===== config.mk =====
export PLATFORM = ihp-sg13g2
export DESIGN_NAME = spi_ram_arbiter
export DESIGN_NICKNAME = d
export VERILOG_FILES = /design/src/rtl/spi_ram_arbiter.sv
export SDC_FILE = /design/constraint.sdc
export NUM_CORES = 1
export LEC_CHECK = 0
export BUFFER_PORTS_ARGS = -buffer_cell sg13g2_buf_2
export CORE_MARGIN = 24
export CORE_UTILIZATION = 46
export CTS_CLUSTER_SIZE = 4
export DETAILED_ROUTE_END_ITERATION = 10
export PLACE_DENSITY = 0.85
export SYNTH_ARGS = -nofsm -noshare
export SYNTH_HDL_FRONTEND = slang
export SYNTH_SLANG_ARGS = --single-unit

===== constraint.sdc =====
create_clock -name clk -period 1.1 [get_ports clk]
set_input_delay 0.055 -clock clk [delete_from_list [all_inputs] [get_ports clk]]
set_output_delay 0.055 -clock clk [all_outputs]
set_load 0.02 [all_outputs]

===== src/rtl/spi_ram_arbiter.sv =====
// Arbiter sharing one synchronous RAM port between the CPU and the SPI loader.
// Define SPI_ARB_STARVE_GUARD_EN to stop the CPU from starving SPI while loading=0.
module spi_ram_arbiter #(
    parameter int ADDR_WIDTH   = 16,
    parameter int STARVE_LIMIT = 4
) (
    input  logic                  clk,
    input  logic                  n_reset,
    input  logic                  loading,
    input  logic                  cpu_req,
    input  logic                  cpu_we,
    input  logic [ADDR_WIDTH-1:0] cpu_addr,
    input  logic [7:0]            cpu_wdata,
    output logic                  cpu_ack,
    output logic [7:0]            cpu_rdata,
    input  logic                  spi_req,
    input  logic                  spi_we,
    input  logic [ADDR_WIDTH-1:0] spi_addr,
    input  logic [7:0]            spi_wdata,
    output logic                  spi_ack,
    output logic [7:0]            spi_rdata,
    output logic                  ram_we,
    output logic [ADDR_WIDTH-1:0] ram_addr,
    output logic [7:0]            ram_din,
    input  logic [7:0]            ram_dout,
    output logic                  cpu_wait_n
);

    // state     | meaning
    // IDLE      | arbitrate between pending requests
    // CPU_ISSUE | CPU operands on the RAM port
    // CPU_ACK   | CPU read data valid, cpu_ack high
    // SPI_ISSUE | SPI operands on the RAM port
    // SPI_ACK   | SPI read data valid, spi_ack high
    typedef enum logic [2:0] {
        IDLE,
        CPU_ISSUE,
        CPU_ACK,
        SPI_ISSUE,
        SPI_ACK
    } state_t;

    state_t state;
    logic   cpu_ok;
    logic   spi_win;
    logic   cpu_win;
    logic   starve_hit;

    assign cpu_ok = cpu_req && !loading;

`ifdef SPI_ARB_STARVE_GUARD_EN
    localparam int CNT_W = $clog2(STARVE_LIMIT + 1);
    logic [CNT_W-1:0] starve_cnt;

    assign starve_hit = (starve_cnt == CNT_W'(STARVE_LIMIT));

    // Counts CPU grants that passed over a waiting SPI request.
    always_ff @(posedge clk or negedge n_reset) begin
        if (!n_reset) begin
            starve_cnt <= '0;
        end else if (state == IDLE) begin
            if (spi_win || !spi_req) begin
                starve_cnt <= '0;
            end else if (cpu_win && !starve_hit) begin
                starve_cnt <= starve_cnt + CNT_W'(1);
            end
        end
    end
`else
    logic unused_starve_limit;
    assign unused_starve_limit = (STARVE_LIMIT == 0);
    assign starve_hit          = 1'b0;
`endif

    assign spi_win = spi_req && (loading || starve_hit || !cpu_ok);
    assign cpu_win = cpu_ok && !spi_win;

    always_ff @(posedge clk or negedge n_reset) begin
        if (!n_reset) begin
            state    <= IDLE;
            ram_we   <= 1'b0;
            ram_addr <= '0;
            ram_din  <= '0;
            cpu_ack  <= 1'b0;
            spi_ack  <= 1'b0;
        end else begin
            ram_we  <= 1'b0;
            cpu_ack <= 1'b0;
            spi_ack <= 1'b0;
            case (state)
                IDLE: begin
                    if (spi_win) begin
                        state    <= SPI_ISSUE;
                        ram_we   <= spi_we;
                        ram_addr <= spi_addr;
                        ram_din  <= spi_wdata;
                    end else if (cpu_win) begin
                        state    <= CPU_ISSUE;
                        ram_we   <= cpu_we;
                        ram_addr <= cpu_addr;
                        ram_din  <= cpu_wdata;
                    end
                end
                CPU_ISSUE: begin
                    state   <= CPU_ACK;
                    cpu_ack <= 1'b1;
                end
                CPU_ACK:   state <= IDLE;
                SPI_ISSUE: begin
                    state   <= SPI_ACK;
                    spi_ack <= 1'b1;
                end
                SPI_ACK:   state <= IDLE;
                default:   state <= IDLE;
            endcase
        end
    end

    // RAM output is only meaningful while the matching ack is high.
    assign cpu_rdata = ram_dout;
    assign spi_rdata = ram_dout;

    assign cpu_wait_n = !(loading ||
                          (cpu_req && (state == IDLE || state == CPU_ISSUE ||
                                       state == SPI_ISSUE || state == SPI_ACK)));

endmodule


# == Word-level counts from Yosys, hierarchy flattened ==
# Cells that the tools add are included.
# word_totals
reg_bits,30
output_inout_bits,44
word_cells,38
# op_classes
eq_ne,4
n_reduce_logical,16
mux,12
# op_table
op,count
$mux 16,2
$mux 8,2
$pmux 3 s3,1
$mux 3,2
$logic_or 1x1->1,5
$mux 1,5
$logic_and 1x1->1,4
$logic_not 1->1,4
$eq 3x1->1 const B,1
$eq 3x2->1 const B,1
$eq 3x3->1 const B,1
$logic_not 3->1,1
$ne 3x3->1 const B,1
$reduce_and 2->1,1
$reduce_bool 2->1,1

# == Depth between registers and ports, before layout ==
# Gate-level depths: netlist of the first run.
# depth
word_depth,10
ltp_mapped,5
mapped_depth_nobuf,3

# == Least setup slack after synthesis of the first run ==
# No wires, ideal clock.
# synth_timing
path_type,reg-to-reg
from,reg state[0]
to,reg ram_addr[0]
path_buffers,2
required_ns,0.972
setup_time_ns,0.128
path_stages_with_launch,6
arrival_ns,0.704
path_slack_ns,0.268
period_less_slack_ns,0.832
cell_sequence,dfrbpq_1 nor3_2 o21ai_1 buf_2 buf_4 a22oi_1
# synth_via
elab_chain_cells,2
# synth_lines
element,line,text
from (decl),43,state_t state;
from (signal assigned),80,state <= IDLE;
from (signal assigned),93,state <= SPI_ISSUE;
from (signal assigned),98,state <= CPU_ISSUE;
$logic_not 3->1,90,case (state)
$reduce_and 2->1 (no line),-,
to (signal assigned),95,ram_addr <= spi_addr;
to (signal assigned),100,ram_addr <= cpu_addr;
to (decl),23,"output logic [ADDR_WIDTH-1:0] ram_addr,"
# No other way between the ends.
# A chain may end at the register's enable or synchronous reset.

# == Final worst setup path of the first run ==
# layout_timing
from,reg state[0]
to,reg ram_addr[1]
# Same word-level chain as after synthesis.

==> results of run 1 <==
cells by family (layout without fill, tap and decap cells):
kind of cell	after synthesis	in the layout	synth area share, %
AOI/OAI and AO/OA	28	28	9.77
muxes	24	24	14.3
DFF	30	30	48.4
buffers and inverters	75	161	16.1
and+or+nand+nor	38	38	11.4
layout by cell type, fill, tap and decap left out:
master,count
mux2_1,24
buf_8,1
o21ai_1,2
buf_1,15
nor2_1,2
a22oi_1,24
dlygate4sd3_1,1
nand3_1,1
inv_1,51
nand2_1,1
and2_1,3
dfrbpq_1,30
a21oi_1,2
nor2b_1,28
buf_2,82
nand2b_1,2
nor3_2,1
buf_4,11
per-stage QoR:
| stage | hold slack (ps) | setup WS [ps] |
|---|---|---|
| after floorplan | 152 | 268 |
| after global placement | 110 | 118 |
| after detailed placement | 110 | 61.7 |
| after CTS | 1.01 | 83.0 |
| after global routing | 6.95 | 2.20 |
| final | 25.1 | 87.8 |
area by class of cell:
| type | instances | area [um^2] |
|---|---|---|
| inverter | 49 | 267 |
| sequential | 30 | 1470 |
| clock buffer | 9 | 131 |
| fill | 321 | 2250 |
| multi-input combinational | 90 | 1080 |
| clock inverter | 2 | 10.9 |
| timing repair buffer | 101 | 922 |
Yosys cell counts (all sizes together):
cell type  count
inv           49
nor2           2
a21oi          2
and2           3
nor2b         28
buf           26
nor3           1
nand2          1
nand2b         2
mux2          24
o21ai          2
dfrbpq        30
a22oi         24
nand3          1
what timing repair did:
item	CTS	global route
hold endpoints to repair	0	1
gates resized for setup	0	0
hold buffers	0	1
state kept, by name, indices dropped and copies added (netlist names):
register	cells
ram_addr	16
ram_din	8
state	3
cpu_ack	1
ram_we	1
spi_ack	1
tightest hold or removal path: stages:
cell,delay [ps]
buf_2,60
nand3_1,40
a21oi_1,50
power by group:
group          switching [mW]  internal [mW]  total (mW)
Combinational           0.862          0.608        1.47
Clock                   0.251          0.304       0.554
Sequential              0.170           2.14        2.31
Total                    1.28           3.05        4.34
how the worst max path moves through the flow:
stage / slack, ps / cells past startpoint / end
2_1_floorplan: 270 / 5 / ram_addr[0]
3_5_place_dp: 60 / 5 / ram_addr[1]
4_1_cts: 80 / 4 / ram_addr[1]
5_1_grt: 2 / 4 / ram_addr[1]
3_3_place_gp: 120 / 5 / ram_din[1]
6_report: 90 / 4 / ram_addr[1]
routing by layer:
metal | up-vias | share of wire [%] | GRT usage (%)
Metal3 | 6 | 43 | 8.99
Metal1 | 796 | - | -
Metal4 | 0 | 0.46 | 0.0568
Metal5 | - | 0 | 0
Metal2 | 642 | 56 | 16.3
==> reports/qor.txt, run 1 <==
Starting DRT DRC Count -> 92
RSZ-0062 raised after global routing -> no
Initial antenna violation count -> 0
Setup Skew -> 3.01 ps
Leakage -> 166 nW
Tot Pwr -> 4.34 mW
Final worst path period share -> 92.0%
Max-fanout violation count -> 0
Initial Util -> 49.5%
Hold WC Path Type -> input pin to flip-flop
Worst Path Required -> 1180 ps
Drt pass-1 iters -> 4
First-pass GRT wire length -> 10600 um
TritonCTS clock tree -> done
Worst hold path depth -> 3
Worst rel slew slack -> 84.7%
Routed len/inst -> 26.1 um
Top delay family on crit path -> compound AO/OA/AOI/OAI gates
Via count -> 1444
Setup slack, reg-to-reg -> 90 ps
CTS H-tree depth -> 3
Gpl congestion -> 0.535
Hold path endpoint -> ram_we
CTS Root Cell -> buf_4
Bufs and invs on worst path -> 1
Crit path launch -> state[0]
CP Max Fanout -> 8
Vias in the first global route -> 1549
DPL Wire Length -> 6250 um
Post-route non-filler standard cell count -> 281
WL Metal4 -> 34 um
Count of port buffers added during placement -> 82
Syn_nets -> 258
Nets -> 344
Inserted Diodes -> 0
CP max stage delay -> 220 ps
RR Endpoint -> ram_addr[1]
Crit Path Class -> flip-flop to flip-flop
Post-synthesis cell type count -> 16
Fmax -> 0.988 GHz
CP max stage cell -> dfrbpq_1
Core Footprint -> 6130 um^2
Ranking of synthesized cells by area -> dfrbpq_1 (48%), mux2_1 (14%), inv_1 (8.8%)
Die area -> 16700 um^2
FP Rows -> 20
Clock sink count -> 30
Cell count after synthesis -> 195
Synth area leader -> dfrbpq_1
Crit path time final -> 1010 ps
Startpoint class of the critical path -> flip-flop
Final core occ -> 63.3%
I/O Pins -> 107
Buffer count from post-CTS setup fixing -> 0
DIE HEIGHT -> 129 um
Placed cells -> 269
Reg clk slew, reported paths -> 40 ps
Area grow syn2layout -> 27.7%
PD cells -> 1120 nW/um^2
# Taps -> 0
Fin. Hold Viols -> 0
Maximum VDD drop -> 7.54 mV
CP Cell Sequence -> nor3_2 -> o21ai_1 -> buf_1 -> a22oi_1
Worst-Skew Late Latency -> 210 ps
Worst reg2reg startpoint -> state[0]
Status -> finished clean
Mapped Area -> 3040 um^2
All-Layer GR Usage -> 6.11%
Die width -> 129 um
Post-Route WL -> 7340 um
Slew Viols, Final -> 0
Clock buffer count from CTS -> 9
Top-area cell type share of the netlist area -> 48.4%
Maximum capacitance violations -> 0
Metal3 routed WL -> 3190 um
Post-route DRC -> 0
Post-route ant nets -> 0
Vias per Instance -> 5.14
GRT overflow -> 0
Pin count of the biggest net entering global routing -> 9
Worst Tran Pin Value -> 383 ps
Share of post-route cells with drive strength above 1 -> 33.8%
Syn. warnings -> 1
Crit path capture type -> flip-flop
Worst path arrival time -> 1090 ps
Dpl cell area -> 3720 um^2
Post-route Metal2 wirelength -> 4120 um
Register bit total from synthesis -> 30
Hold Startpoint -> spi_we
Syn avg cell area -> 15.6 um^2
Final setup fails -> 0
Final design area excluding fillers -> 3880 um^2
Sum Neg Setup Slack -> 0 ps
Clock Path Buffers -> 2
Post-synthesis sequential area ratio -> 48.4%
FF-to-FF path depth -> 4
(Power assumes the default switching activity.)
==> inputs of run 2 (changes only) <==
--- a/config.mk
+++ b/config.mk
@@ -7,10 +7,11 @@
 export LEC_CHECK = 0
 export BUFFER_PORTS_ARGS = -buffer_cell sg13g2_buf_2
 export CORE_MARGIN = 24
-export CORE_UTILIZATION = 46
+export CORE_UTILIZATION = 47
+export CTS_BUF_LIST = sg13g2_buf_4 sg13g2_buf_8
 export CTS_CLUSTER_SIZE = 4
 export DETAILED_ROUTE_END_ITERATION = 10
-export PLACE_DENSITY = 0.85
+export PLACE_DENSITY = 0.86
 export SYNTH_ARGS = -nofsm -noshare
 export SYNTH_HDL_FRONTEND = slang
 export SYNTH_SLANG_ARGS = --single-unit
==> run 2 against run 1 <==
Compared with the run above:
- total power down 0.49%
- register-to-register slack better by 60 ps
- critical path type unchanged
- critical path depth unchanged
- clock power about the same
- final area down 1.0%
- clock skew about the same
- worst hold slack worse by 6.0 ps
- cell count down 0.36%
- core utilization up 0.099 points
- largest power group unchanged
- count of clock-buffer cells in the layout unchanged
- first-iteration DRC count down 46%
==> reports/qor.txt, run 2 (synthesized netlist as in run 1, its figures left out) <==
Worst rel slew slack -> 89.2% (+4.5 points)
Vias in the first global route -> 1529 (-1.3%)
CP Max Fanout -> 7 (-1)
# Taps -> 0 (unchanged)
DPL Wire Length -> 5950 um (-4.8%)
FP Rows -> 20 (unchanged)
Vias per Instance -> 5.13 (-0.13%)
Crit Path Class -> flip-flop to flip-flop
I/O Pins -> 107 (unchanged)
Inserted Diodes -> 0 (unchanged)
Startpoint class of the critical path -> flip-flop
Pin count of the biggest net entering global routing -> 9 (unchanged)
Clock sink count -> 30 (unchanged)
Starting DRT DRC Count -> 50 (-46%)
Core Footprint -> 6060 um^2 (-1.2%)
Commonest non-fill, non-tap cell in the layout -> buf_2
CTS Root Cell -> buf_4
Routed len/inst -> 25.4 um (-2.7%)
Via count -> 1437 (-0.48%)
Final worst path period share -> 86.8% (-5.2 points)
First-pass GRT wire length -> 10400 um (-2.6%)
Maximum capacitance violations -> 0 (unchanged)
PD cells -> 1120 nW/um^2 (+0.54%)
All-Layer GR Usage -> 6.06% (-0.057 points)
Largest regs -> ram_addr x16, ram_din x8, state x3
Worst hold margin -> 19.1 ps (-5.97 ps)
Status -> finished clean
DIE HEIGHT -> 128 um (-0.67%)
Crit path capture type -> flip-flop
Hold WC Path Type -> input pin to flip-flop
Largest register FFs -> 16 (unchanged)
Share of post-route cells with drive strength above 1 -> 34.3% (+0.48 points)
Clock buffer count from CTS -> 9 (unchanged)
Fmax -> 1.05 GHz (+6.0%)
Gpl congestion -> 0.517 (-3.3%)
Tot Pwr -> 4.31 mW (-0.49%)
Sum Neg Setup Slack -> 0 ps (unchanged)
Maximum VDD drop -> 5.71 mV (-24%)
Nets -> 343 (-0.29%)
Worst Path Required -> 1180 ps (about the same)
Die width -> 128 um (-0.67%)
Hold_buf cts -> 0 (unchanged)
Fin. Hold Viols -> 0 (unchanged)
Worst path arrival time -> 1040 ps (-50 ps)
Most frequent cells in the layout -> buf_2 (86), inv_1 (51), dfrbpq_1 (30)
Worst-Skew Late Latency -> 220 ps (about the same)
Setup Skew -> 2.99 ps (-0.0135 ps)
Worst Tran Pin Value -> 270 ps (-114 ps)
Max-fanout violation count -> 0 (unchanged)
Reg clk slew, reported paths -> 40 ps (about the same)
RSZ-0062 raised after global routing -> no
Crit path time final -> 955 ps (-57.2 ps)
Slew Viols, Final -> 0 (unchanged)
Final core occ -> 63.4% (+0.099 points)
Leakage -> 164 nW (-1.4%)
Post-Route WL -> 7120 um (-3.1%)
Buffer count from post-CTS setup fixing -> 0 (unchanged)
Initial antenna violation count -> 0 (unchanged)
Initial Util -> 50.1% (+0.59 points)
CTS H-tree depth -> 3 (unchanged)
Drt pass-1 iters -> 4 (unchanged)
Post-route DRC -> 0 (unchanged)
Area grow syn2layout -> 26.4%
TritonCTS clock tree -> done
Final setup fails -> 0 (unchanged)
Post-CTS Resized -> 0 (unchanged)
GRT overflow -> 0 (unchanged)
Count of port buffers added during placement -> 82 (unchanged)
Post-route ant nets -> 0 (unchanged)
Die area -> 16500 um^2 (-1.3%)
Clock Path Buffers -> 2 (unchanged)
Top reg by flops -> ram_addr
run 2: cell type report:
| type | instances | area, um^2 |
|---|---|---|
| fill | 317 | 2220 |
| sequential | 30 | 1470 |
| multi-input combinational | 90 | 1080 |
| timing repair buffer | 100 | 882 |
| inverter | 49 | 267 |
| clock buffer | 9 | 131 |
| clock inverter | 2 | 10.9 |
run 2: critical path, cell delays in order, from the launching register on:
cell,delay [ps]
dfrbpq_1,230
nor3_2,130
o21ai_1,170
buf_1,180
a22oi_1,120
run 2: final timing paths:
| kind | from | endpoint | slack, ps | depth (start not counted) |
|---|---|---|---|---|
| max | state[0] | ram_addr[1] | 150 | 4 |
| min | cpu_we | ram_we | 20 | 3 |
| max reg2reg | state[0] | ram_addr[1] | 150 | 4 |
| min reg2reg | ram_addr[8] | ram_addr[8] | 290 | 2 |
| max in group asynchronous | n_reset | ram_addr[4] | 720 | 2 |
| min in group asynchronous | n_reset | ram_din[6] | 80 | 1 |
run 2: metrics by stage:
stage,worst slack (ps),instances,area [um^2]
6_report,145,280,3840
5_1_grt,73.4,280,3840
4_1_cts,137,280,3840
3_5_place_dp,154,269,3700
3_3_place_gp,211,269,3700
2_1_floorplan,268,195,3040
run 2: where the power goes:
part	switching [mW]	internal, mW
clock network	0.247	0.303
registers	0.161	2.14
logic	0.860	0.602
total	1.27	3.05
run 2: routing by layer:
metal	track usage (%)	routed length (um)
Metal2	16.2	4180
Metal3	8.86	2870
Metal5	0	0
Metal4	0.0860	68
==> inputs of run 3 (changes only) <==
--- a/config.mk
+++ b/config.mk
@@ -11,6 +11,7 @@
 export CTS_BUF_LIST = sg13g2_buf_4 sg13g2_buf_8
 export CTS_CLUSTER_SIZE = 4
 export DETAILED_ROUTE_END_ITERATION = 10
+export HOLD_SLACK_MARGIN = 0.03
 export PLACE_DENSITY = 0.86
 export SYNTH_ARGS = -nofsm -noshare
 export SYNTH_HDL_FRONTEND = slang
==> run 3 against run 2 <==
Compared with the run above:
- first-iteration DRC count increased by 22%
- total power up 0.31%
- cell count grew 0.71%
- critical endpoint is now ram_we
==> reports/qor.txt, run 3 (synthesized netlist as in run 1, its figures left out) <==
Status -> finished clean
CP max stage delay -> 370 ps (+140 ps)
GRT overflow -> 0 (unchanged)
First-pass GRT wire length -> 10400 um (about the same)
Metal3 routed WL -> 2850 um (-0.70%)
RSZ-0062 raised after global routing -> no
Commonest non-fill, non-tap cell in the layout -> buf_2
Crit path time final -> 982 ps (+27.1 ps)
CP Cell Sequence -> nor2_1 -> nand2b_1 -> a21oi_1 -> dlygate4sd3_1
Worst Path Required -> 1200 ps (+20 ps)
Leakage -> 163 nW (-0.72%)
TritonCTS clock tree -> done
Buffer count from post-CTS setup fixing -> 0 (unchanged)
Starting DRT DRC Count -> 61 (+22%)
Worst hold margin -> 81.2 ps (+62.1 ps)
Core Footprint -> 6060 um^2 (unchanged)
Clock Path Buffers -> 2 (unchanged)
CP max stage cell -> dlygate4sd3_1
Fmax -> 1.02 GHz (-2.8%)
Bufs and invs on worst path -> 1 (unchanged)
DPL Wire Length -> 5950 um (unchanged)
Count of port buffers added during placement -> 82 (unchanged)
Worst rel slew slack -> 89.3% (about the same)
Worst path arrival time -> 1080 ps (+40 ps)
Top delay family on crit path -> buffers and inverters
Pin count of the biggest net entering global routing -> 9 (unchanged)
Initial Util -> 50.1% (unchanged)
Clock sink count -> 30 (unchanged)
Area grow syn2layout -> 27.5%
Final setup fails -> 0 (unchanged)
Maximum VDD drop -> 5.72 mV (about the same)
Vias in the first global route -> 1532 (+0.20%)
# Taps -> 0 (unchanged)
CTS Root Cell -> buf_4
Fin. Hold Viols -> 0 (unchanged)
Startpoint class of the critical path -> flip-flop
DIE HEIGHT -> 128 um (unchanged)
Sum Neg Setup Slack -> 0 ps (unchanged)
Largest regs -> ram_addr x16, ram_din x8, state x3
Clock buffer count from CTS -> 9 (unchanged)
Die width -> 128 um (unchanged)
All-Layer GR Usage -> 6.06% (+0.0062 points)
Crit path capture type -> flip-flop
Hold WC Path Type -> input pin to async pin
Worst Tran Pin Value -> 268 ps (-1.24 ps)
Drt pass-1 iters -> 4 (unchanged)
Reg clk slew, reported paths -> 40 ps (about the same)
WL Metal4 -> 125 um (+84%)
Worst-Skew Late Latency -> 210 ps (about the same)
Final core occ -> 63.9% (+0.54 points)
Via count -> 1436 (-0.070%)
Die area -> 16500 um^2 (unchanged)
Post-Route WL -> 7130 um (+0.14%)
Post-route Metal2 wirelength -> 4150 um (-0.65%)
Largest register FFs -> 16 (unchanged)
Maximum capacitance violations -> 0 (unchanged)
Post-CTS Resized -> 0 (unchanged)
Vias per Instance -> 5.09 (-0.78%)
Most frequent cells in the layout -> buf_2 (86), inv_1 (51), dfrbpq_1 (30)
PD cells -> 1120 nW/um^2 (-0.54%)
Initial antenna violation count -> 0 (unchanged)
I/O Pins -> 107 (unchanged)
Hold_buf cts -> 2 (+2)
Share of post-route cells with drive strength above 1 -> 34.0% (-0.24 points)
Post-route ant nets -> 0 (unchanged)
Routed len/inst -> 25.3 um (-0.57%)
CTS H-tree depth -> 3 (unchanged)
Top reg by flops -> ram_addr
FP Rows -> 20 (unchanged)
Crit Path Class -> flip-flop to flip-flop
Nets -> 345 (+0.58%)
Gpl congestion -> 0.517 (unchanged)
CP Max Fanout -> 5 (-2)
Max-fanout violation count -> 0 (unchanged)
Inserted Diodes -> 0 (unchanged)
Final worst path period share -> 89.3% (+2.5 points)
Slew Viols, Final -> 0 (unchanged)
Post-route DRC -> 0 (unchanged)
Setup Skew -> 2.99 ps (-0.00174 ps)
==> run 3: layer usage <==
| layer | vias to the layer above | part of all wire (%) | GRT usage, % |
|---|---|---|---|
| Metal1 | 797 | - | - |
| Metal2 | 619 | 58 | 16.2 |
| Metal3 | 20 | 40 | 8.83 |
| Metal4 | 0 | 1.8 | 0.0860 |
| Metal5 | - | 0 | 0 |
==> run 3: report_power, final <==
part / switching, mW / internal, mW
Sequential: 0.161 / 2.14
Clock: 0.246 / 0.303
Combinational: 0.863 / 0.613
==> run 3: worst paths after layout <==
kind	startpoint	endpoint	slack, ps	cells after the start
min in group clk	cpu_wdata[6]	ram_din[6]	100	4
hold reg to reg	ram_addr[8]	ram_addr[8]	290	2
setup reg to reg	state[1]	ram_we	120	4
max in group asynchronous	n_reset	ram_addr[4]	720	2
setup / recovery	state[1]	ram_we	120	4
hold / removal	n_reset	ram_din[6]	80	1
==> run 3: final cells by class <==
cell class	count	area, um^2
Clock buffer	9	131
Clock inverter	2	10.9
Fill cell	315	2190
Inverter	49	267
Multi-Input combinational cell	90	1080
Sequential cell	30	1470
Timing Repair Buffer	102	914
==> run 3: stage by stage <==
stage | cells | instance area, um^2 | power [mW] | worst slack, ps
6_report | 282 | 3870 | 4.33 | 118
5_1_grt | 282 | 3870 | 4.58 | 45.3
4_1_cts | 282 | 3870 | 4.36 | 131
3_5_place_dp | 269 | 3700 | 3.79 | 154
3_3_place_gp | 269 | 3700 | 3.74 | 211
2_1_floorplan | 195 | 3040 | 3.18 | 268
